Note: the PDK is modified. The flow below ran on ASAP7 with modified .lib files, in which the cells' delays, pin capacitances and power were randomly rescaled. The results are therefore not those of the original ASAP7. The other PDK files (.lef, .gds, wire RC) are unchanged.

$ cat config.mk
export PLATFORM = asap7
export DESIGN_NAME = div
export DESIGN_NICKNAME = d
export VERILOG_FILES = /design/src/rtl/div.sv
export SDC_FILE = /design/constraint.sdc
export NUM_CORES = 1
export LEC_CHECK = 0
export BUFFER_PORTS_ARGS = -buffer_cell BUFx4_ASAP7_75t_R
export CORE_ASPECT_RATIO = 0.5
export CORE_MARGIN = 1
export CORE_UTILIZATION = 50
export CORNER = TC
export DETAILED_ROUTE_END_ITERATION = 6
export PLACE_DENSITY_LB_ADDON = 0.1
export SYNTH_ARGS = -nofsm -noshare
export SYNTH_HDL_FRONTEND = slang
export SYNTH_SLANG_ARGS = --single-unit
export TC_NLDM_LIB_FILES = /design/modified/asap7sc7p5t_AO_RVT_TT_nldm_211120.lib /design/modified/asap7sc7p5t_INVBUF_RVT_TT_nldm_220122.lib /design/modified/asap7sc7p5t_OA_RVT_TT_nldm_211120.lib /design/modified/asap7sc7p5t_SIMPLE_RVT_TT_nldm_211120.lib /design/modified/asap7sc7p5t_SEQ_RVT_TT_nldm_220123.lib
$ cat constraint.sdc
# times in ps, capacitances in fF
create_clock -name clk -period 420 [get_ports clk]
set_input_delay 0 -clock clk [delete_from_list [all_inputs] [get_ports clk]]
set_output_delay 0 -clock clk [all_outputs]
set_load 2 [all_outputs]
$ cat src/rtl/div.sv
// Iterative 32-bit divider: one quotient bit per clock, restoring shift-subtract.
// Result is {remainder, quotient}; handles signed/unsigned, divide-by-zero and annul.
module div (
  input  logic        clk,
  input  logic        rst,
  input  logic        signed_div_i,
  input  logic [31:0] opdata1_i,
  input  logic [31:0] opdata2_i,
  input  logic        start_i,
  input  logic        annul_i,
  output logic [63:0] result_o,
  output logic        ready_o
);

  typedef enum logic [1:0] {StFree, StByZero, StOn, StEnd} state_e;

  state_e      state_q, state_d;
  logic [5:0]  cnt_q, cnt_d;
  logic [31:0] divisor_q, divisor_d;
  logic [31:0] quo_q, quo_d;
  logic [32:0] rem_q, rem_d;
  logic        neg_quo_q, neg_quo_d;
  logic        neg_rem_q, neg_rem_d;
  logic [63:0] result_q, result_d;
  logic        ready_q, ready_d;

  logic [31:0] op1_mag, op2_mag;
  logic [33:0] rem_shift;
  logic        rem_ge;
  logic [31:0] quo_fix, rem_fix;

  assign result_o = result_q;
  assign ready_o  = ready_q;

  always_comb begin
    op1_mag   = (signed_div_i && opdata1_i[31]) ? (~opdata1_i + 32'd1) : opdata1_i;
    op2_mag   = (signed_div_i && opdata2_i[31]) ? (~opdata2_i + 32'd1) : opdata2_i;
    // Dividend bits are shifted out of the quotient register MSB first.
    rem_shift = {rem_q, quo_q[31]};
    rem_ge    = rem_shift >= {2'b00, divisor_q};
    quo_fix   = neg_quo_q ? (~quo_q + 32'd1) : quo_q;
    rem_fix   = neg_rem_q ? (~rem_q[31:0] + 32'd1) : rem_q[31:0];

    state_d   = state_q;
    cnt_d     = cnt_q;
    divisor_d = divisor_q;
    quo_d     = quo_q;
    rem_d     = rem_q;
    neg_quo_d = neg_quo_q;
    neg_rem_d = neg_rem_q;
    result_d  = result_q;
    ready_d   = ready_q;

    unique case (state_q)
      StFree: begin
        result_d = 64'h0;
        ready_d  = 1'b0;
        if (start_i && !annul_i) begin
          cnt_d     = 6'd0;
          rem_d     = 33'h0;
          quo_d     = op1_mag;
          divisor_d = op2_mag;
          neg_quo_d = signed_div_i & (opdata1_i[31] ^ opdata2_i[31]);
          neg_rem_d = signed_div_i & opdata1_i[31];
          state_d   = (opdata2_i == 32'h0) ? StByZero : StOn;
        end
      end
      StByZero: begin
        result_d = 64'h0;
        if (annul_i) begin
          ready_d = 1'b0;
          state_d = StFree;
        end else begin
          ready_d = 1'b1;
          state_d = StEnd;
        end
      end
      StOn: begin
        if (annul_i) begin
          result_d = 64'h0;
          ready_d  = 1'b0;
          state_d  = StFree;
        end else if (cnt_q == 6'd32) begin
          result_d = {rem_fix, quo_fix};
          ready_d  = 1'b1;
          state_d  = StEnd;
        end else begin
          rem_d = rem_ge ? 33'(rem_shift - {2'b00, divisor_q}) : rem_shift[32:0];
          quo_d = {quo_q[30:0], rem_ge};
          cnt_d = cnt_q + 6'd1;
        end
      end
      StEnd: begin
        // annul_i is deliberately ignored: the result is already committed.
        if (!start_i) begin
          result_d = 64'h0;
          ready_d  = 1'b0;
          state_d  = StFree;
        end
      end
      default: begin
        result_d = 64'h0;
        ready_d  = 1'b0;
        state_d  = StFree;
      end
    endcase
  end

  always_ff @(posedge clk or posedge rst) begin
    if (rst) begin
      state_q   <= StFree;
      cnt_q     <= 6'd0;
      divisor_q <= 32'h0;
      quo_q     <= 32'h0;
      rem_q     <= 33'h0;
      neg_quo_q <= 1'b0;
      neg_rem_q <= 1'b0;
      result_q  <= 64'h0;
      ready_q   <= 1'b0;
    end else begin
      state_q   <= state_d;
      cnt_q     <= cnt_d;
      divisor_q <= divisor_d;
      quo_q     <= quo_d;
      rem_q     <= rem_d;
      neg_quo_q <= neg_quo_d;
      neg_rem_q <= neg_rem_d;
      result_q  <= result_d;
      ready_q   <= ready_d;
    end
  end

endmodule

$ cat asap7_excerpts/config.mk
# Some lines of asap7/config.mk
# A value set with ?= is a default, which the design's own settings replace.
export DONT_USE_CELLS          = *x1p*_ASAP7* *xp*_ASAP7*
export DONT_USE_CELLS          += SDF* ICG*
export IO_PLACER_H             ?= M4
export IO_PLACER_V             ?= M5
export MIN_ROUTING_LAYER       ?= M2
export MIN_CLK_ROUTING_LAYER   ?= M4
export MAX_ROUTING_LAYER       ?= M7
$ cat asap7_excerpts/tech.lef
# Some lines of asap7/lef/asap7_tech_1x_201209.lef
LAYER M2
  TYPE ROUTING ;
  DIRECTION HORIZONTAL ;
  WIDTH 0.018 ;
  PITCH 0.045 0.036 ;
END M2
LAYER M3
  TYPE ROUTING ;
  DIRECTION VERTICAL ;
  PITCH 0.036 ;
  WIDTH 0.018 ;
END M3
LAYER M4
  TYPE ROUTING ;
  DIRECTION HORIZONTAL ;
  PITCH 0.048 ;
  WIDTH 0.024 ;
END M4
LAYER M5
  TYPE ROUTING ;
  DIRECTION VERTICAL ;
  PITCH 0.048 ;
  WIDTH 0.024 ;
END M5
LAYER M6
  TYPE ROUTING ;
  DIRECTION HORIZONTAL ;
  PITCH 0.064 ;
  WIDTH 0.032 ;
END M6
LAYER M7
  TYPE ROUTING ;
  DIRECTION VERTICAL ;
  PITCH 0.064 ;
  WIDTH 0.032 ;
  TYPE ROUTING ;
  DIRECTION VERTICAL ;
END M7
# Some lines of asap7/lef/asap7sc7p5t_28_R_1x_220121a.lef
SITE asap7sc7p5t
  CLASS CORE ;
  SIZE 0.054 BY 0.270 ;
END asap7sc7p5t
$ cat asap7_excerpts/setRC.tcl
# Some lines of asap7/setRC.tcl
# Resistance in kohm and capacitance in fF, per um of wire. Final timing uses extracted values instead.
set_layer_rc -layer M2 -resistance 4.62311E-02 -capacitance 1.84542E-01
set_layer_rc -layer M3 -resistance 3.63251E-02 -capacitance 1.53955E-01
set_layer_rc -layer M4 -resistance 2.03083E-02 -capacitance 1.89434E-01
set_layer_rc -layer M5 -resistance 1.93005E-02 -capacitance 1.71593E-01
set_layer_rc -layer M6 -resistance 1.18619E-02 -capacitance 1.76146E-01
set_layer_rc -layer M7 -resistance 1.25311E-02 -capacitance 1.47030E-01
set_wire_rc -signal -resistance 3.23151E-02 -capacitance 1.73323E-01
set_wire_rc -clock -resistance 5.13971E-02 -capacitance 1.44549E-01
$ cat asap7_excerpts/modified/cells.lib
/* Modified .lib (not the original ASAP7 values) */
/* Excerpt of the modified library that the flow read. Cells: for some kinds of gate, the type with
   the most total area after synthesis of run 1. It also covers part of the worst setup path after
   layout of run 1. Delay tables are given for some arcs of that path, cut to the rows and columns
   near its slews and loads. Where several tables fit an arc's edges, the slowest sets its delay;
   tables that set no delay on this path are left out. The other tables are samples, cut to their
   first index points. All files have the units and conditions of the first. Everything else is left
   out. */
/* /design/modified/asap7sc7p5t_AO_RVT_TT_nldm_211120.lib (modified) */
library (asap7sc7p5t_AO_RVT_TT_nldm_211120) {
  delay_model : table_lookup;
  capacitive_load_unit (1,ff);
  leakage_power_unit : "1pW";
  time_unit : "1ps";
  voltage_unit : "1V";
  nom_voltage : 0.7;
  lu_table_template (delay_template_7x7_x1) {
    variable_1 : input_net_transition;
    variable_2 : total_output_net_capacitance;
  }
  cell (AO21x1_ASAP7_75t_R) {
    area : 0.08748;
    leakage_power () {
      value : 110.413;
    }
    pin (Y) {
      direction : output;
      function : "(A1 * A2) + (B)";
    }
    pin (A1) {
      direction : input;
      capacitance : 0.417019;
    }
    pin (A2) {
      direction : input;
      capacitance : 0.427515;
    }
    pin (B) {
      direction : input;
      capacitance : 0.428053;
    }
  }
  cell (AO32x1_ASAP7_75t_R) {
    area : 0.11664;
    pin (Y) {
      direction : output;
      function : "(A1 * A2 * A3) + (B1 * B2)";
      timing () {
        related_pin : "A2";
        timing_sense : positive_unate;
        timing_type : combinational;
        when : "(A1 * A3 * B1 * !B2)";
        cell_rise (delay_template_7x7_x1) {
          index_1 ("5, 10");
          index_2 ("0.72, 1.44, 2.88");
          values ( \
            "14.418, 16.8228, 20.9821", \
            "15.2202, 17.6271, 21.7806" \
          );
        }
      }
    }
    pin (A1) {
      direction : input;
      capacitance : 0.376799;
    }
    pin (A2) {
      direction : input;
      capacitance : 0.312654;
    }
    pin (A3) {
      direction : input;
      capacitance : 0.348995;
    }
    pin (B1) {
      direction : input;
      capacitance : 0.332288;
    }
    pin (B2) {
      direction : input;
      capacitance : 0.30085;
    }
  }
}
/* /design/modified/asap7sc7p5t_INVBUF_RVT_TT_nldm_220122.lib (modified) */
library (asap7sc7p5t_INVBUF_RVT_TT_nldm_211120) {
  lu_table_template (delay_template_7x7_x1) {
    variable_1 : input_net_transition;
    variable_2 : total_output_net_capacitance;
  }
  power_lut_template (power_template_7x7_x1) {
    variable_1 : input_transition_time;
    variable_2 : total_output_net_capacitance;
  }
  cell (BUFx2_ASAP7_75t_R) {
    area : 0.0729;
    leakage_power () {
      value : 130.969;
    }
    pin (Y) {
      direction : output;
      function : "A";
      timing () {
        related_pin : "A";
        timing_sense : positive_unate;
        timing_type : combinational;
        cell_rise (delay_template_7x7_x1) {
          index_1 ("5, 10");
          index_2 ("1.44, 2.88");
          values ( \
            "12.8543, 15.371", \
            "14.2036, 16.6675" \
          );
        }
      }
      internal_power () {
        related_pin : "A";
        rise_power (power_template_7x7_x1) {
          index_1 ("5, 10, 20");
          index_2 ("1.44, 2.88, 5.76");
          values ( \
            "0.179007, 0.187567, 0.195297", \
            "0.175252, 0.183102, 0.191856", \
            "0.167438, 0.172449, 0.178069" \
          );
        }
      }
    }
    pin (A) {
      direction : input;
      capacitance : 0.395366;
    }
  }
  cell (INVx1_ASAP7_75t_R) {
    area : 0.04374;
    leakage_power () {
      value : 53.2052;
    }
    pin (Y) {
      direction : output;
      function : "!A";
      timing () {
        related_pin : "A";
        timing_sense : negative_unate;
        timing_type : combinational;
        cell_rise (delay_template_7x7_x1) {
          index_1 ("5, 10, 20");
          index_2 ("0.72, 1.44");
          values ( \
            "4.00615, 5.70792", \
            "5.04563, 6.73722", \
            "6.72406, 8.85579" \
          );
        }
      }
    }
    pin (A) {
      direction : input;
      capacitance : 0.632327;
    }
  }
}
/* /design/modified/asap7sc7p5t_OA_RVT_TT_nldm_211120.lib (modified) */
library (asap7sc7p5t_OA_RVT_TT_nldm_211120) {
  lu_table_template (delay_template_7x7_x1) {
    variable_1 : input_net_transition;
    variable_2 : total_output_net_capacitance;
  }
  cell (OA21x2_ASAP7_75t_R) {
    area : 0.10206;
    leakage_power () {
      value : 152.927;
    }
    pin (Y) {
      direction : output;
      function : "(A1 * B) + (A2 * B)";
      timing () {
        related_pin : "A1";
        timing_sense : positive_unate;
        timing_type : combinational;
        cell_rise (delay_template_7x7_x1) {
          index_1 ("5, 10");
          index_2 ("1.44, 2.88, 5.76");
          values ( \
            "11.3588, 13.3449, 16.7919", \
            "12.1779, 14.1625, 17.6053" \
          );
        }
      }
    }
    pin (A1) {
      direction : input;
      capacitance : 0.471481;
    }
    pin (A2) {
      direction : input;
      capacitance : 0.497157;
    }
    pin (B) {
      direction : input;
      capacitance : 0.486756;
    }
  }
}
/* /design/modified/asap7sc7p5t_SIMPLE_RVT_TT_nldm_211120.lib (modified) */
library (asap7sc7p5t_SIMPLE_RVT_TT_nldm_211120) {
  lu_table_template (delay_template_7x7_x1) {
    variable_1 : input_net_transition;
    variable_2 : total_output_net_capacitance;
  }
  power_lut_template (power_template_7x7_x1) {
    variable_1 : input_transition_time;
    variable_2 : total_output_net_capacitance;
  }
  cell (AND2x2_ASAP7_75t_R) {
    area : 0.08748;
    leakage_power () {
      value : 94.3652;
    }
    pin (Y) {
      direction : output;
      function : "(A * B)";
    }
    pin (A) {
      direction : input;
      capacitance : 0.381828;
    }
    pin (B) {
      direction : input;
      capacitance : 0.415794;
    }
  }
  cell (AND4x1_ASAP7_75t_R) {
    area : 0.10206;
    pin (Y) {
      direction : output;
      function : "(A * B * C * D)";
      timing () {
        related_pin : "B";
        timing_sense : positive_unate;
        timing_type : combinational;
        cell_rise (delay_template_7x7_x1) {
          index_1 ("20, 40");
          index_2 ("2.88, 5.76");
          values ( \
            "35.161, 45.3527", \
            "38.7504, 49.0116" \
          );
        }
      }
    }
    pin (A) {
      direction : input;
      capacitance : 0.46975;
    }
    pin (B) {
      direction : input;
      capacitance : 0.436492;
    }
    pin (C) {
      direction : input;
      capacitance : 0.43395;
    }
    pin (D) {
      direction : input;
      capacitance : 0.448545;
    }
  }
  cell (AND5x1_ASAP7_75t_R) {
    area : 0.11664;
    pin (Y) {
      direction : output;
      function : "(A * B * C * D * E)";
      timing () {
        related_pin : "C";
        timing_sense : positive_unate;
        timing_type : combinational;
        cell_rise (delay_template_7x7_x1) {
          index_1 ("10, 20, 40");
          index_2 ("5.76, 11.52, 23.04");
          values ( \
            "49.9245, 69.4626, 107.364", \
            "51.5357, 71.0702, 108.974", \
            "54.5283, 74.0812, 111.99" \
          );
        }
      }
      timing () {
        related_pin : "E";
        timing_sense : positive_unate;
        timing_type : combinational;
        cell_rise (delay_template_7x7_x1) {
          index_1 ("20, 40");
          index_2 ("5.76, 11.52, 23.04");
          values ( \
            "52.463, 71.9969, 109.898", \
            "54.5817, 74.131, 112.038" \
          );
        }
      }
    }
    pin (A) {
      direction : input;
      capacitance : 0.407209;
    }
    pin (B) {
      direction : input;
      capacitance : 0.369453;
    }
    pin (C) {
      direction : input;
      capacitance : 0.36872;
    }
    pin (D) {
      direction : input;
      capacitance : 0.369857;
    }
    pin (E) {
      direction : input;
      capacitance : 0.398969;
    }
  }
  cell (MAJx2_ASAP7_75t_R) {
    area : 0.13122;
    leakage_power () {
      value : 102.253;
    }
    pin (Y) {
      direction : output;
      function : "(A * B) + (A * C) + (B * C)";
      timing () {
        related_pin : "A";
        timing_sense : positive_unate;
        timing_type : combinational;
        cell_rise (delay_template_7x7_x1) {
          index_1 ("5, 10, 20");
          index_2 ("1.44, 2.88, 5.76");
          values ( \
            "16.1368, 19.0002, 23.8621", \
            "17.2353, 20.093, 24.9546", \
            "19.644, 22.4905, 27.3516" \
          );
        }
      }
    }
    pin (A) {
      direction : input;
      capacitance : 0.60957;
    }
    pin (B) {
      direction : input;
      capacitance : 1.15026;
    }
    pin (C) {
      direction : input;
      capacitance : 0.97819;
    }
  }
  cell (NAND2x1_ASAP7_75t_R) {
    area : 0.08748;
    leakage_power () {
      value : 61.1278;
    }
    pin (Y) {
      direction : output;
      function : "(!A) + (!B)";
      timing () {
        related_pin : "A";
        timing_sense : negative_unate;
        timing_type : combinational;
        cell_rise (delay_template_7x7_x1) {
          index_1 ("5, 10");
          index_2 ("0.72, 1.44, 2.88");
          values ( \
            "6.33003, 8.13819, 11.6649", \
            "7.37642, 9.24394, 12.7589" \
          );
        }
      }
    }
    pin (A) {
      direction : input;
      capacitance : 0.970379;
    }
    pin (B) {
      direction : input;
      capacitance : 0.970524;
    }
  }
  cell (NOR2x1_ASAP7_75t_R) {
    area : 0.08748;
    leakage_power () {
      value : 59.9058;
    }
    pin (Y) {
      direction : output;
      function : "(!A * !B)";
      timing () {
        related_pin : "A";
        timing_sense : negative_unate;
        timing_type : combinational;
        cell_rise (delay_template_7x7_x1) {
          index_1 ("5, 10");
          index_2 ("0.72, 1.44, 2.88");
          values ( \
            "5.41275, 7.04902, 10.2725", \
            "6.28966, 7.93885, 11.1791" \
          );
        }
      }
    }
    pin (A) {
      direction : input;
      capacitance : 1.06144;
    }
    pin (B) {
      direction : input;
      capacitance : 1.07821;
    }
  }
  cell (OR3x1_ASAP7_75t_R) {
    area : 0.08748;
    leakage_power () {
      value : 77.0535;
    }
    pin (Y) {
      direction : output;
      function : "(A) + (B) + (C)";
      timing () {
        related_pin : "C";
        timing_sense : positive_unate;
        timing_type : combinational;
        cell_rise (delay_template_7x7_x1) {
          index_1 ("5, 10, 20");
          index_2 ("0.72, 1.44");
          values ( \
            "11.8319, 14.4136", \
            "13.2915, 15.902", \
            "15.8972, 18.471" \
          );
        }
      }
    }
    pin (A) {
      direction : input;
      capacitance : 0.508698;
    }
    pin (B) {
      direction : input;
      capacitance : 0.475633;
    }
    pin (C) {
      direction : input;
      capacitance : 0.475879;
    }
  }
  cell (TIEHIx1_ASAP7_75t_R) {
    area : 0.04374;
    leakage_power () {
      value : 0.63132;
    }
    pin (H) {
      direction : output;
      function : "1";
    }
  }
  cell (XNOR2x2_ASAP7_75t_R) {
    area : 0.16038;
    leakage_power () {
      value : 193.96;
    }
    pin (Y) {
      direction : output;
      function : "(A * B) + (!A * !B)";
      timing () {
        related_pin : "A";
        timing_sense : positive_unate;
        timing_type : combinational;
        when : "B";
        cell_rise (delay_template_7x7_x1) {
          index_1 ("5, 10, 20");
          index_2 ("1.44, 2.88");
          values ( \
            "16.7581, 19.5862", \
            "17.6417, 20.4695", \
            "19.3621, 22.1805" \
          );
        }
      }
      internal_power () {
        related_pin : "B";
        when : "!A";
        rise_power (power_template_7x7_x1) {
          index_1 ("5, 10");
          index_2 ("1.44, 2.88");
          values ( \
            "0.484794, 0.492554", \
            "0.480875, 0.488313" \
          );
        }
      }
    }
    pin (A) {
      direction : input;
      capacitance : 0.972655;
    }
    pin (B) {
      direction : input;
      capacitance : 0.940348;
    }
  }
}
/* /design/modified/asap7sc7p5t_SEQ_RVT_TT_nldm_220123.lib (modified) */
library (asap7sc7p5t_SEQ_RVT_TT_nldm_220123) {
  lu_table_template (delay_template_7x7) {
    variable_1 : input_net_transition;
    variable_2 : total_output_net_capacitance;
  }
  power_lut_template (passive_power_template_7x1) {
    variable_1 : input_transition_time;
  }
  cell (DFFASRHQNx1_ASAP7_75t_R) {
    area : 0.37908;
    leakage_power () {
      value : 150.049;
    }
    pin (QN) {
      direction : output;
      function : "IQN";
      timing () {
        related_pin : "CLK";
        timing_sense : non_unate;
        timing_type : rising_edge;
        cell_rise (delay_template_7x7) {
          index_1 ("5, 10, 20");
          index_2 ("2.88, 5.76, 11.52");
          values ( \
            "46.1511, 56.1672, 73.4048", \
            "47.3786, 57.3953, 74.6331", \
            "49.7667, 59.7799, 77.0322" \
          );
        }
      }
    }
    pin (CLK) {
      direction : input;
      capacitance : 0.45827;
      internal_power () {
        when : "(!D * !RESETN * !SETN * !QN)";
        rise_power (passive_power_template_7x1) {
          index_1 ("5, 10, 20");
          values ( \
            "0.285705, 0.282596, 0.277374" \
          );
        }
      }
    }
    pin (D) {
      direction : input;
      capacitance : 0.556062;
    }
    pin (RESETN) {
      direction : input;
      capacitance : 0.732392;
    }
    pin (SETN) {
      direction : input;
      capacitance : 1.06866;
    }
    ff (IQN,IQNN) {
      clear : "!SETN";
      clocked_on : "CLK";
      next_state : "!D";
      preset : "!RESETN";
    }
  }
}
(results with the modified .lib)
Word level (Yosys, flattened, before mapping)

Cells that the tools add are included.
W data, S select, Z words.

Register bits after elaboration: 172
Input port bits: 69
Word-level logic and storage cells: 77

Add/sub/neg operators: 6
$lt $le $gt $ge: 1
Eq/ne operators: 9
Mux-type cells: 33
Bitwise operators: 7
Reductions and logical operators: 12

Operators by type and width:

| operator                | number |
|---|---|
| $mux W32                | 7 |
| $mux W64                | 3 |
| $pmux W64 S3            | 1 |
| $mux W33                | 4 |
| $add A32 B1 Y32 const B | 4 |
| $not A32 Y32            | 4 |
| $pmux W33 S2            | 1 |
| $pmux W32 S2            | 1 |
| $ge A34 B32 Y1          | 1 |
| $sub A33 B32 Y33        | 1 |
| $logic_not A32 Y1       | 1 |
| $mux W6                 | 3 |
| $mux W2                 | 6 |
| $pmux W6 S2             | 1 |
| $ne A2 B2 Y1 const B    | 4 |
| $pmux W2 S4             | 1 |
| $add A6 B1 Y6 const B   | 1 |
| $eq A6 B6 Y1 const B    | 1 |
| $eq A2 B2 Y1 const B    | 2 |
| $mux W1                 | 4 |
| $pmux W1 S4             | 1 |
| $reduce_and A2 Y1       | 2 |
| $reduce_and A4 Y1       | 1 |
| $logic_and A1 B1 Y1     | 3 |
| other kinds (9)         | 10 |

Depth between registers and ports, before layout

Gate-level depths: netlist of run 1.

Depth after elaboration: 6
Gate-level depth with buffers: 14

Least setup slack after synthesis of run 1

OpenSTA, ideal clock, no wires.

Path kind: register -> register
From: register rem_q[0]
To: register result_q[63] (netlist: result_o[63])
Setup time: 12.9 ps
Data arrival time: 359.1 ps
Required time: 407.1 ps
Setup slack: 47.9 ps
Stages on the path, launching flop included: 13
Buffers on the path: 2
Clock period less this slack: 372.1 ps
Cell sequence: DFFASRHQNx1 -> BUFx2 -> AND5x1 -> AND4x1 -> AND5x1 -> AND4x1 -> AND4x1 -> AND3x1 -> AND3x1 -> AND3x1 -> OR3x1 -> AO32x1 -> BUFx2

Longest elaborated chain between the ends: 6

RTL lines:

| what                   | line | RTL |
|---|---|---|
| from (decl)            | 21   | `logic [32:0] rem_q, rem_d;` |
| from (signal assigned) | 125  | `rem_q <= rem_d;` |
| $not A32 Y32           | 42   | `rem_fix = neg_rem_q ? (~rem_q[31:0] + 32'd1) : rem_q[31:0];` |
| $add A32 B1 Y32        | 42   |  |
| $mux W32               | 42   |  |
| $mux W64               | 83   | `end else if (cnt_q == 6'd32) begin` |
| $mux W64               | 79   | `if (annul_i) begin` |
| $pmux W64 S3           | 54   | `unique case (state_q)` |
| to (signal assigned)   | 128  | `result_q <= result_d;` |
| to (decl)              | 24   | `logic [63:0] result_q, result_d;` |

Every way passes these cells. The select of a mux whose other input is x is not followed.
A chain may end at the register's enable or synchronous reset.

Worst setup path in the final report of run 1

From: register rem_q[2]
To: register result_q[63] (netlist: result_o[63])

Same word-level chain as after synthesis.

Cells and area after synthesis of run 1, for the excerpt's cell types

Cells by type:

| cell type        | number | total area (sq um) |
|---|---|---|
| DFFASRHQNx1      | 172    | 65.202 |
| XNOR2x2          | 125    | 20.048 |
| BUFx2            | 221    | 16.111 |
| AO21x1           | 124    | 10.848 |
| OA21x2           | 106    | 10.818 |
| AND2x2           | 86     | 7.523 |
| INVx1            | 130    | 5.686 |
| NAND2x1          | 63     | 5.511 |
| OR3x1            | 62     | 5.424 |
| AO32x1           | 38     | 4.432 |
| AND4x1           | 29     | 2.960 |
| MAJx2            | 13     | 1.706 |
| NOR2x1           | 12     | 1.050 |
| AND5x1           | 7      | 0.816 |
| TIEHIx1          | 1      | 0.044 |
| other types (22) | 370    | 44.892 |
| total            | 1559   | 203.070 |

Worst setup path after layout of run 1, arc by arc

Loads are pin plus wire capacitance. Wire resistance can move a delay away from a plain table lookup.

Path kind: register -> register
Launch clock arrival: 53.3 ps

Arc by arc:

| cell type   | pins      | transitions  | input wire delay (ps) | input transition (ps) | fanout | load (fF) | arc delay (ps) |
|---|---|---|---|---|---|---|---|
| DFFASRHQNx1 | CLK -> QN | rise -> rise | 0.0                   | 9.4                   | 5      | 3.84      | 50.5 |
| AND5x1      | C -> Y    | rise -> rise | 0.2                   | 34.6                  | 5      | 3.86      | 46.9 |
| AND4x1      | D -> Y    | rise -> rise | 1.1                   | 36.8                  | 6      | 4.17      | 41.7 |
| AND5x1      | E -> Y    | rise -> rise | 1.2                   | 38.7                  | 2      | 1.37      | 39.5 |
| AND4x1      | D -> Y    | rise -> rise | 0.2                   | 18.5                  | 6      | 3.84      | 38.6 |
| AND4x1      | B -> Y    | rise -> rise | 1.2                   | 36.2                  | 6      | 3.98      | 41.5 |
| AND3x1      | C -> Y    | rise -> rise | 1.0                   | 36.9                  | 3      | 1.48      | 26.9 |
| AND3x1      | B -> Y    | rise -> rise | 0.1                   | 16.7                  | 3      | 1.94      | 26.2 |
| AND3x1      | C -> Y    | rise -> rise | 0.1                   | 20.0                  | 2      | 1.41      | 24.5 |
| OR3x1       | C -> Y    | rise -> rise | 0.1                   | 16.2                  | 1      | 0.40      | 13.7 |
| AO32x1      | A2 -> Y   | rise -> rise | 0.0                   | 6.3                   | 1      | 0.64      | 14.4 |

Data arrival time: 423.0 ps
Required time: 457.6 ps
Setup slack: 34.6 ps

(results with the modified .lib)
==> results.sh, run 1 <==
export IMPL_status="finished, final reports clean"
export IMPL_finalCriticalPeriod_ps=385
export IMPL_first_global_vias=14000
export IMPL_cp_cell_sequence="AND5x1 -> AND4x1 -> AND5x1 -> AND4x1 -> AND4x1 -> AND3x1 -> AND3x1 -> AND3x1 -> OR3x1 -> AO32x1"
export IMPL_drive_above_1_share_pct=43.1
export IMPL_htreeDepth=4
export IMPL_syn_cell_area_um2=203
export IMPL_fmax_mhz=2590
export IMPL_crit_path_max_incr_delay_ps=50
export IMPL_cts_path_max_buffers=2
export IMPL_setup_viol=0
export IMPL_grt_usage_pct=11.2
export IMPL_whs_ps=1.04
export IMPL_initialDrtViolationCount=366
export IMPL_critPathKind="reg -> reg"
export IMPL_max_cap_violations=0
export IMPL_slew_headroom_pct=26.1
export IMPL_drc=0
export IMPL_syn_to_final_growth_pct=15.2
export IMPL_dp_hpwl_um=3290
export IMPL_place_congestion=0.590
export IMPL_nFillCells=2140
export IMPL_numPortBuffers=133
export IMPL_worst_hold_path_type="in -> async"
export IMPL_period_share_pct=91.8
export IMPL_setup_tns_final_ps=0
export IMPL_fin_skew_ps=6.03
export IMPL_ant_nets=0
export IMPL_synth_distinct_cells=37
export IMPL_floorplan_initialDensity_pct=50.8
export IMPL_power_density_nw_per_um2=15900
export IMPL_fin_nets=1922
export IMPL_seq_area_um2=65.2
export IMPL_via_per_inst=7.72
export IMPL_cts_tree="done"
export IMPL_cp_max_fo=6
export IMPL_slew_violations=0
export IMPL_leakagePower_nw=149
export IMPL_cp_end_kind="register"
export IMPL_grt_first_pass_wirelength_um=7170
export IMPL_finalWorstSetupSlack_ps=34.6
export IMPL_worstSkewPairLatency_ps=55
export IMPL_worstMarginPinSlew_ps=236
export IMPL_critPathArrivalTime_ps=423
export IMPL_totalWireLength_um=4590
export IMPL_die_h_um=16.3
export IMPL_wl_per_cell_um=2.30
export IMPL_fp_row_count=52
export IMPL_critPathSlowestCell="DFFASRHQNx1"
export IMPL_core_area_um2=400
export IMPL_grt_ovfl_total=0
export IMPL_final_cells=1996
export IMPL_numCtsBuffers=17
export IMPL_place_ws_ps=44.1
export IMPL_die_area_um2=496
export IMPL_required_ps=458
export IMPL_rsz0062_at_grt="false"
export IMPL_synth_warnings=1
export IMPL_multi_input_area_um2=116
export IMPL_postSynthAreaPerCell_um2=0.130
export IMPL_boundaryPins=134
export IMPL_n_antenna_cell=0
export IMPL_start_kind="register"
export IMPL_root_buffer="BUFx8"
export IMPL_cts_sinks=172
export IMPL_drtPass1Iterations=4
export IMPL_syn_instance_count=1559
export IMPL_ir_drop_mv=4.82
export IMPL_clk_pin_slew_worst_paths_ps=11
export IMPL_yosys_area_top_type="DFFASRHQNx1"
export IMPL_vias=15400
export IMPL_synth_area_top_cells="DFFASRHQNx1, XNOR2x2, BUFx2"
export IMPL_most_common_layout_cells="DFFASRHQNx1, TIEHIx1, BUFx2"
export IMPL_synth_seq_cells=172
export IMPL_synth_top_area_share_pct=32.1
export IMPL_yosysSeqAreaShare_pct=32.1
export IMPL_cts_setup_buffers=0
export IMPL_hold_violations=0
export IMPL_grt_max_degree=82
export IMPL_dp_cells=1793
export IMPL_die_w_um=30.5
[power breakdown]
part | switching [mW] | leakage [nW] | internal (mW)
registers | 0.260 | 14.3 | 0.749
clock network | 0.217 | 9.97 | 0.307
logic | 0.893 | 125 | 1.29
[repair_timing]
item,CTS,global route
hold buffers,171,0
setup endpoints to repair,0,0
endpoints found under the hold margin,135,0
resized for setup,0,0
[kinds of logic (layout without fill, tap and decap cells)]
kind of cell | Yosys count | count (layout) | synth area share [%]
xor+xnor | 168 | 168 | 13.3
fa+ha+maj | 14 | 14 | 0.941
flops | 172 | 172 | 32.1
simple gates | 392 | 392 | 17.7
other cells | 1 | 172 | 0.0215
buf+inv | 352 | 487 | 10.8
compound gates | 460 | 460 | 25.2
[stage by stage]
stage	utilization [%]	area (um^2)	total power, mW
final	58.5	234	3.72
after CTS	58.5	234	3.72
after global routing	58.5	234	3.85
after floorplan	-	211	2.98
after detailed placement	53.5	214	3.15
after global placement	53.5	214	3.13
[worst max-delay path: cells and delay by family, from the launching register on]
family | cells | cell delay, ps
AO/OA/AOI/OAI | 1 | 14
flip-flops | 1 | 50
AND/OR/NAND/NOR | 9 | 300
[area by class of cell]
type / count / area share, %
Timing Repair Buffer: 325 / 12.0
Inverter: 130 / 2.44
Clock inverter: 14 / 0.910
Clock buffer: 18 / 2.36
Multi-Input combinational cell: 1034 / 49.6
Tap cell: 131 / 1.63
Tie cell: 172 / 3.22
Sequential cell: 172 / 27.9
[layer usage]
metal	wire length [um]	up-vias	global-route usage, %	share of wire (%)
M1	-	5696	-	-
M2	1760	8719	26.3	38
M3	2320	867	23.6	51
M4	407	134	2.47	8.9
M5	105	0	1.72	2.3
M6	0	0	0	0
M7	0	-	0	0
[worst paths after layout]
kind / from / end / slack [ps] / cells past startpoint
worst max register to register: rem_q[2]$_DFFE_PP0P_ / result_o[63]$_DFFE_PP0P_ / 35 / 10
max in group asynchronous: rst / result_o[33]$_DFFE_PP0P_ / 293 / 5
worst min register to register: result_o[11]$_DFFE_PP0P_ / result_o[11]$_DFFE_PP0P_ / 39 / 1
worst min-delay path: rst / result_o[29]$_DFFE_PP0P_ / 1 / 4
worst max-delay path: rem_q[2]$_DFFE_PP0P_ / result_o[63]$_DFFE_PP0P_ / 35 / 10
min in group clk: opdata2_i[28] / divisor_q[29]$_DFFE_PP0P_ / 4 / 5
[sequential cells by signal (all words and copies together) (netlist names)]
| name | flops |
|---|---|
| ready_o | 1 |
| result_o | 64 |
| quo_q | 32 |
| divisor_q | 32 |
| cnt_q | 6 |
| rem_q | 33 |
| neg_rem_q | 1 |
| neg_quo_q | 1 |
| state_q | 2 |
[synth_stat cells]
cell type and number:
AO22x1 61, FAx1 1, OA31x2 2, XOR2x2 43, AND2x2 86, OA211x2 28, MAJx2 13, AOI211x1 6
AND5x1 7, NOR3x1 1, NOR2x1 12, OR3x1 62, BUFx3 1, AO211x2 2, OR4x1 13, AO32x1 38
NAND3x1 9, OR2x2 37, OAI21x1 54, OA222x2 1, OA22x2 1, AND4x1 29, INVx1 130, AO221x1 15
AOI221x1 1, AO21x1 124, AND3x1 68, XNOR2x2 125, DFFASRHQNx1 172, OAI22x1 3, OR5x1 5, TIEHIx1 1
BUFx2 221, AOI21x1 16, OA21x2 106, AO31x2 2, NAND2x1 63
No activity file was read; power rests on OpenSTA's default activity.
==> run 2: changes to the inputs <==
ABC_AREA = 1   (was default)
(results with the modified .lib)
==> results.sh, run 2 <==
export IMPL_status="finished, final reports clean"
export IMPL_die_w_um=32.2
export IMPL_fp_row_count=55
export IMPL_critPathTopFamily="buffers and inverters"
export IMPL_numPortBuffers=133
export IMPL_via_per_inst=6.98
export IMPL_grt_usage_pct=11.3
export IMPL_m4_usage_pct=2.45
export IMPL_critPathSlowestCell="DFFASRHQNx1"
export IMPL_synth_warnings=1
export IMPL_synth_top_area_share_pct=28.6
export IMPL_fin_nets=2355
export IMPL_postSynthAreaPerCell_um2=0.122
export IMPL_power_density_nw_per_um2=17900
export IMPL_synth_most_common_cell="INVx1"
export IMPL_wl_per_cell_um=2.09
export IMPL_postLayoutCoreUtil_pct=59.7
export IMPL_clk_pin_slew_worst_paths_ps=15
export IMPL_die_area_um2=551
export IMPL_path_buf_inv=5
export IMPL_numCtsBuffers=17
export IMPL_yosys_area_top_type="DFFASRHQNx1"
export IMPL_boundaryPins=134
export IMPL_vias=17000
export IMPL_grt_max_degree=82
export IMPL_n_antenna_cell=0
export IMPL_period_share_pct=71.7
export IMPL_fmax_mhz=3320
export IMPL_synthArstFlopShare_pct=100
export IMPL_drive_above_1_share_pct=28.2
export IMPL_hold_violations=0
export IMPL_worstMarginPinSlew_ps=281
export IMPL_drc=0
export IMPL_synth_distinct_cells=39
export IMPL_syn_cell_area_um2=228
export IMPL_cp_end_kind="register"
export IMPL_totalWireLength_um=5100
export IMPL_floorplan_initialDensity_pct=50.9
export IMPL_synth_area_top_cells="DFFASRHQNx1, OAI21x1, NAND2x1"
export IMPL_cts_path_max_buffers=2
export IMPL_crit_path_max_incr_delay_ps=50
export IMPL_setup_tns_final_ps=0
export IMPL_grt_ovfl_total=0
export IMPL_grtUsagem2_pct=27.4
export IMPL_use_m3_pct=23.1
export IMPL_syn_to_final_growth_pct=17.3
export IMPL_ant_nets=0
export IMPL_finalCriticalPeriod_ps=301
export IMPL_gr_max_usage_layer="M2"
export IMPL_cp_max_fo=42
export IMPL_cp_cell_sequence="AND2x2 -> INVx1 -> NOR2x1 -> INVx1 -> NAND2x1 -> INVx2 -> BUFx3 -> NAND2x1 -> NAND2x1 -> BUFx2"
export IMPL_die_h_um=17.1
export IMPL_rsz0062_at_grt="false"
export IMPL_required_ps=459
export IMPL_final_common_cell="INVx1"
export IMPL_syn_instance_count=1869
export IMPL_nFillCells=2544
export IMPL_max_cap_violations=0
export IMPL_initialDrtViolationCount=282
export IMPL_setup_viol=0
export IMPL_root_buffer="BUFx8"
export IMPL_slew_headroom_pct=12.0
export IMPL_cts_sinks=172
export IMPL_critPathKind="reg -> reg"
export IMPL_yosysSeqAreaShare_pct=28.6
export IMPL_leakagePower_nw=157
export IMPL_htreeDepth=4
export IMPL_worst_hold_path_type="in -> async"
export IMPL_most_common_layout_cells="INVx1, OAI21x1, BUFx2"
export IMPL_dp_hpwl_um=3800
export IMPL_fin_skew_ps=5.42
export IMPL_largest_reg_flops=64
export IMPL_slew_violations=0
export IMPL_worstSkewPairLatency_ps=55
export IMPL_critPathArrivalTime_ps=340
export IMPL_crit_path_frequent_cell="NAND2x1"
export IMPL_core_area_um2=448
export IMPL_synth_ff_type="DFFASRHQNx1"
export IMPL_start_kind="register"
export IMPL_grt_first_pass_wirelength_um=8030
export IMPL_first_global_vias=15500
export IMPL_ir_drop_mv=7.84
export IMPL_place_congestion=0.612
export IMPL_synth_seq_cells=172
export IMPL_synthTopCellsByCount="INVx1, OAI21x1, NAND2x1"
export IMPL_cts_tree="done"
export IMPL_drtPass1Iterations=4
## run 2: area by class of cell
cell class	count	area [um^2]	area share (%)
repair buffers	375	31.5	11.8
inverters	305	13.5	5.05
clock buffers	17	5.31	1.98
clock inverters	15	3.73	1.39
flip-flops and latches	172	65.2	24.4
tie cells	172	7.52	2.81
well taps	138	4.02	1.50
multi-input cells	1242	137	51.1
## run 2: final timing paths
kind                                         from                   endpoint  slack [ps]  cells past startpoint
setup / recovery           state_q[0]$_DFFE_PP0P_      quo_q[26]$_DFFE_PP0P_         119                     10
hold / removal                                rst   result_o[22]$_DFFE_PP0P_           1                      5
setup reg to reg           state_q[0]$_DFFE_PP0P_      quo_q[26]$_DFFE_PP0P_         119                     10
hold reg to reg             quo_q[16]$_DFFE_PP0P_      quo_q[16]$_DFFE_PP0P_          36                      1
max in group asynchronous                     rst   result_o[48]$_DFFE_PP0P_         298                      6
min in group clk                    opdata2_i[18]  divisor_q[18]$_DFFE_PP0P_           4                      6
## run 2: stage by stage
step | area [um^2] | hold WS (ps) | cells | worst slack (ps) | power (mW)
2_1_floorplan | 236 | 1.54 | 2040 | 151 | 3.90
3_3_place_gp | 242 | 22.4 | 2174 | 122 | 4.14
3_5_place_dp | 242 | 22.1 | 2174 | 119 | 4.15
4_1_cts | 268 | 0.0820 | 2436 | 108 | 4.80
5_1_grt | 268 | 1.45 | 2436 | 104 | 4.99
6_report | 268 | 0.985 | 2436 | 119 | 4.80
## run 2: worst reg2reg max path, stage delays in order, from the launching register on
cell and delay (ps):
DFFASRHQNx1 50, AND2x2 24, INVx1 9, NOR2x1 33, INVx1 48, NAND2x1 14
INVx2 40, BUFx3 41, NAND2x1 8, NAND2x1 7, BUFx2 12
## run 2: logic make-up after synthesis
logic type	synth area share [%]
xor+xnor	9.01
fa+ha+maj	0.204
other cells	0.0192
flops	28.6
compound gates	26.7
simple gates	24.0
buf+inv	11.4
## run 2: report_power, final
part	internal (mW)	switching (mW)	total, mW
Clock	0.310	0.245	0.555
Combinational	1.52	1.72	3.24
Sequential	0.758	0.243	1.00
Total	2.59	2.21	4.80
## run 2: repair_timing
action | in CTS | in global routing
endpoints found under the hold margin | 127 | 0
hold buffers | 230 | 0
resized for setup | 0 | 0
setup buffers | 0 | 0
## run 2: per-layer routing
| layer | share of wire, % | wire (um) |
|---|---|---|
| M2 | 40 | 2030 |
| M3 | 50 | 2550 |
| M4 | 8.0 | 410 |
| M5 | 1.9 | 98 |
| M6 | 0 | 0 |
| M7 | 0 | 0 |
==> run 3: changes to the inputs <==
ABC_AREA = 0   (was 1)
clock period = 280 ps   (was 420 ps; I/O delays follow)
(results with the modified .lib)
==> results.sh, run 3 (synthesis gave the netlist of run 1 again) <==
export IMPL_ir_drop_mv=8.48
export IMPL_rsz0062_at_grt="true"
export IMPL_most_common_layout_cells="DFFASRHQNx1, TIEHIx1, BUFx3"
export IMPL_floorplan_initialDensity_pct=50.8
export IMPL_cp_cell_sequence="AND5x2 -> AND4x2 -> AND5x2 -> AND4x2 -> BUFx3 -> BUFx6f -> AND3x4 -> AND4x1 -> OR2x2 -> OA21x2 -> XNOR2x2 -> AO22x1"
export IMPL_status="complete, but fails checks"
export IMPL_vias=16200
export IMPL_fp_row_count=52
export IMPL_fin_nets=2084
export IMPL_grt_usage_pct=12.2
export IMPL_die_w_um=30.5
export IMPL_place_congestion=0.603
export IMPL_path_buf_inv=2
export IMPL_dp_hpwl_um=3630
export IMPL_via_per_inst=7.50
export IMPL_dp_cells=1944
export IMPL_grt_first_pass_wirelength_um=7760
export IMPL_drc=0
export IMPL_max_cap_violations=0
export IMPL_finalWorstSetupSlack_ps=-34.6
export IMPL_power_density_nw_per_um2=25200
export IMPL_n_antenna_cell=0
export IMPL_setup_viol=50
export IMPL_largest_reg_flops=64
export IMPL_dpl_instance_area_um2=228
export IMPL_slew_headroom_pct=46.9
export IMPL_root_buffer="BUFx8"
export IMPL_violations="setup timing"
export IMPL_cp_end_kind="register"
export IMPL_final_cells=2158
export IMPL_grt_ovfl_total=0
export IMPL_cts_path_max_buffers=2
export IMPL_drtPass1Iterations=4
export IMPL_period_share_pct=112
export IMPL_core_area_um2=400
export IMPL_worst_hold_path_type="in -> async"
export IMPL_postLayoutCoreUtil_pct=62.9
export IMPL_grt_max_degree=72
export IMPL_fin_area_um2=251
export IMPL_initialDrtViolationCount=376
export IMPL_required_ps=327
export IMPL_worstSkewPairLatency_ps=57
export IMPL_htreeDepth=4
export IMPL_die_area_um2=496
export IMPL_fmax_mhz=3180
export IMPL_wl_m3_um=2550
export IMPL_slew_violations=0
export IMPL_first_global_vias=15200
export IMPL_boundaryPins=134
export IMPL_ant_nets=0
export IMPL_worstMarginPinSlew_ps=170
export IMPL_die_h_um=16.3
export IMPL_numCtsBuffers=17
export IMPL_wl_per_cell_um=2.30
export IMPL_critPathTopFamily="simple AND/OR/NAND/NOR gates"
export IMPL_finalCriticalPeriod_ps=315
export IMPL_crit_path_max_incr_delay_ps=42
export IMPL_clk_pin_slew_worst_paths_ps=12
export IMPL_totalWireLength_um=4970
export IMPL_syn_to_final_growth_pct=23.8
export IMPL_critPathArrivalTime_ps=362
export IMPL_hold_violations=0
export IMPL_fin_skew_ps=8.38
export IMPL_cts_tree="done"
export IMPL_wl_m4_um=426
export IMPL_start_kind="register"
export IMPL_drive_above_1_share_pct=48.6
export IMPL_p_total_mw=6.32
export IMPL_cp_max_fo=5
export IMPL_critPathSlowestCell="DFFASRHQNx1"
export IMPL_critPathKind="reg -> reg"
export IMPL_numPortBuffers=133
export IMPL_leakagePower_nw=178
export IMPL_nFillCells=2140
export IMPL_wl_m2_um=1860
export IMPL_cts_sinks=172
run 3: changes by cell type in the layout (fill, tap and decap cells not counted), moves of 49 or more:
cell | previous run | this run
OAI21x1 | 238 | 54
NOR2x1 | 203 | 12
INVx1 | 295 | 129
NAND2x1 | 204 | 63
XOR2x2 | 99 | 43
BUFx2 | 230 | 155
XNOR2x2 | 14 | 125
BUFx3 | 10 | 170
AOI21x1 | 65 | 16
OA21x2 | 55 | 106
run 3: worst paths after layout:
| check | endpoint | slack, ps | start | cells after the start |
|---|---|---|---|---|
| max | result_o[60]$_DFFE_PP0P_ | -35 | rem_q[3]$_DFFE_PP0P_ | 12 |
| min | result_o[27]$_DFFE_PP0P_ | 1 | rst | 4 |
| max reg2reg | result_o[60]$_DFFE_PP0P_ | -35 | rem_q[3]$_DFFE_PP0P_ | 12 |
| min reg2reg | result_o[11]$_DFFE_PP0P_ | 38 | result_o[11]$_DFFE_PP0P_ | 1 |
| max in group asynchronous | result_o[47]$_DFFE_PP0P_ | 195 | rst | 5 |
| min in group clk | quo_q[31]$_DFFE_PP0P_ | 3 | opdata1_i[31] | 6 |
run 3: routing by layer:
metal	GRT usage, %	share of wire [%]
M4	2.39	8.6
M3	26.1	51
M5	2.50	2.7
M2	27.9	37
M6	0	0
M7	0	0
run 3: stage by stage:
stage	TNS (ps)	hold WS (ps)	setup WS (ps)
after CTS	-662	0.279	-28.9
after global placement	-558	23.0	-35.2
after global routing	-982	1.08	-39.0
after detailed placement	-685	23.4	-37.2
final	-738	1.47	-34.6
after floorplan	-452	3.46	-66.0
run 3: worst min-delay path: stages:
cell and delay (ps):
BUFx2 11, BUFx4 17, BUFx2 14, INVx3 22
run 3: repair_timing:
| action | CTS | global route |
|---|---|---|
| cloned | 1 | 1 |
| pin swaps | 28 | 60 |
| setup buffers | 16 | 15 |
| hold buffers | 155 | 1 |
| endpoints found under the setup margin | 42 | 46 |
| endpoints found under the hold margin | 118 | 1 |
| gates resized for setup | 30 | 22 |
run 3: area by class of cell:
class	count	area (um^2)	share of cell area, %
timing repair buffer	486	44.0	17.5
clock inverter	13	1.84	0.731
tie	172	7.52	2.99
clock buffer	19	5.60	2.23
sequential	172	65.2	25.9
multi-input combinational	1035	118	46.8
tap	131	3.82	1.52
inverter	130	5.72	2.27
run 3: power breakdown:
part           internal [mW]  leakage [nW]  switching, mW
logic                   2.52           153           1.65
registers               1.12          14.3          0.241
clock network          0.465          10.0          0.329
total                   4.11           178           2.22
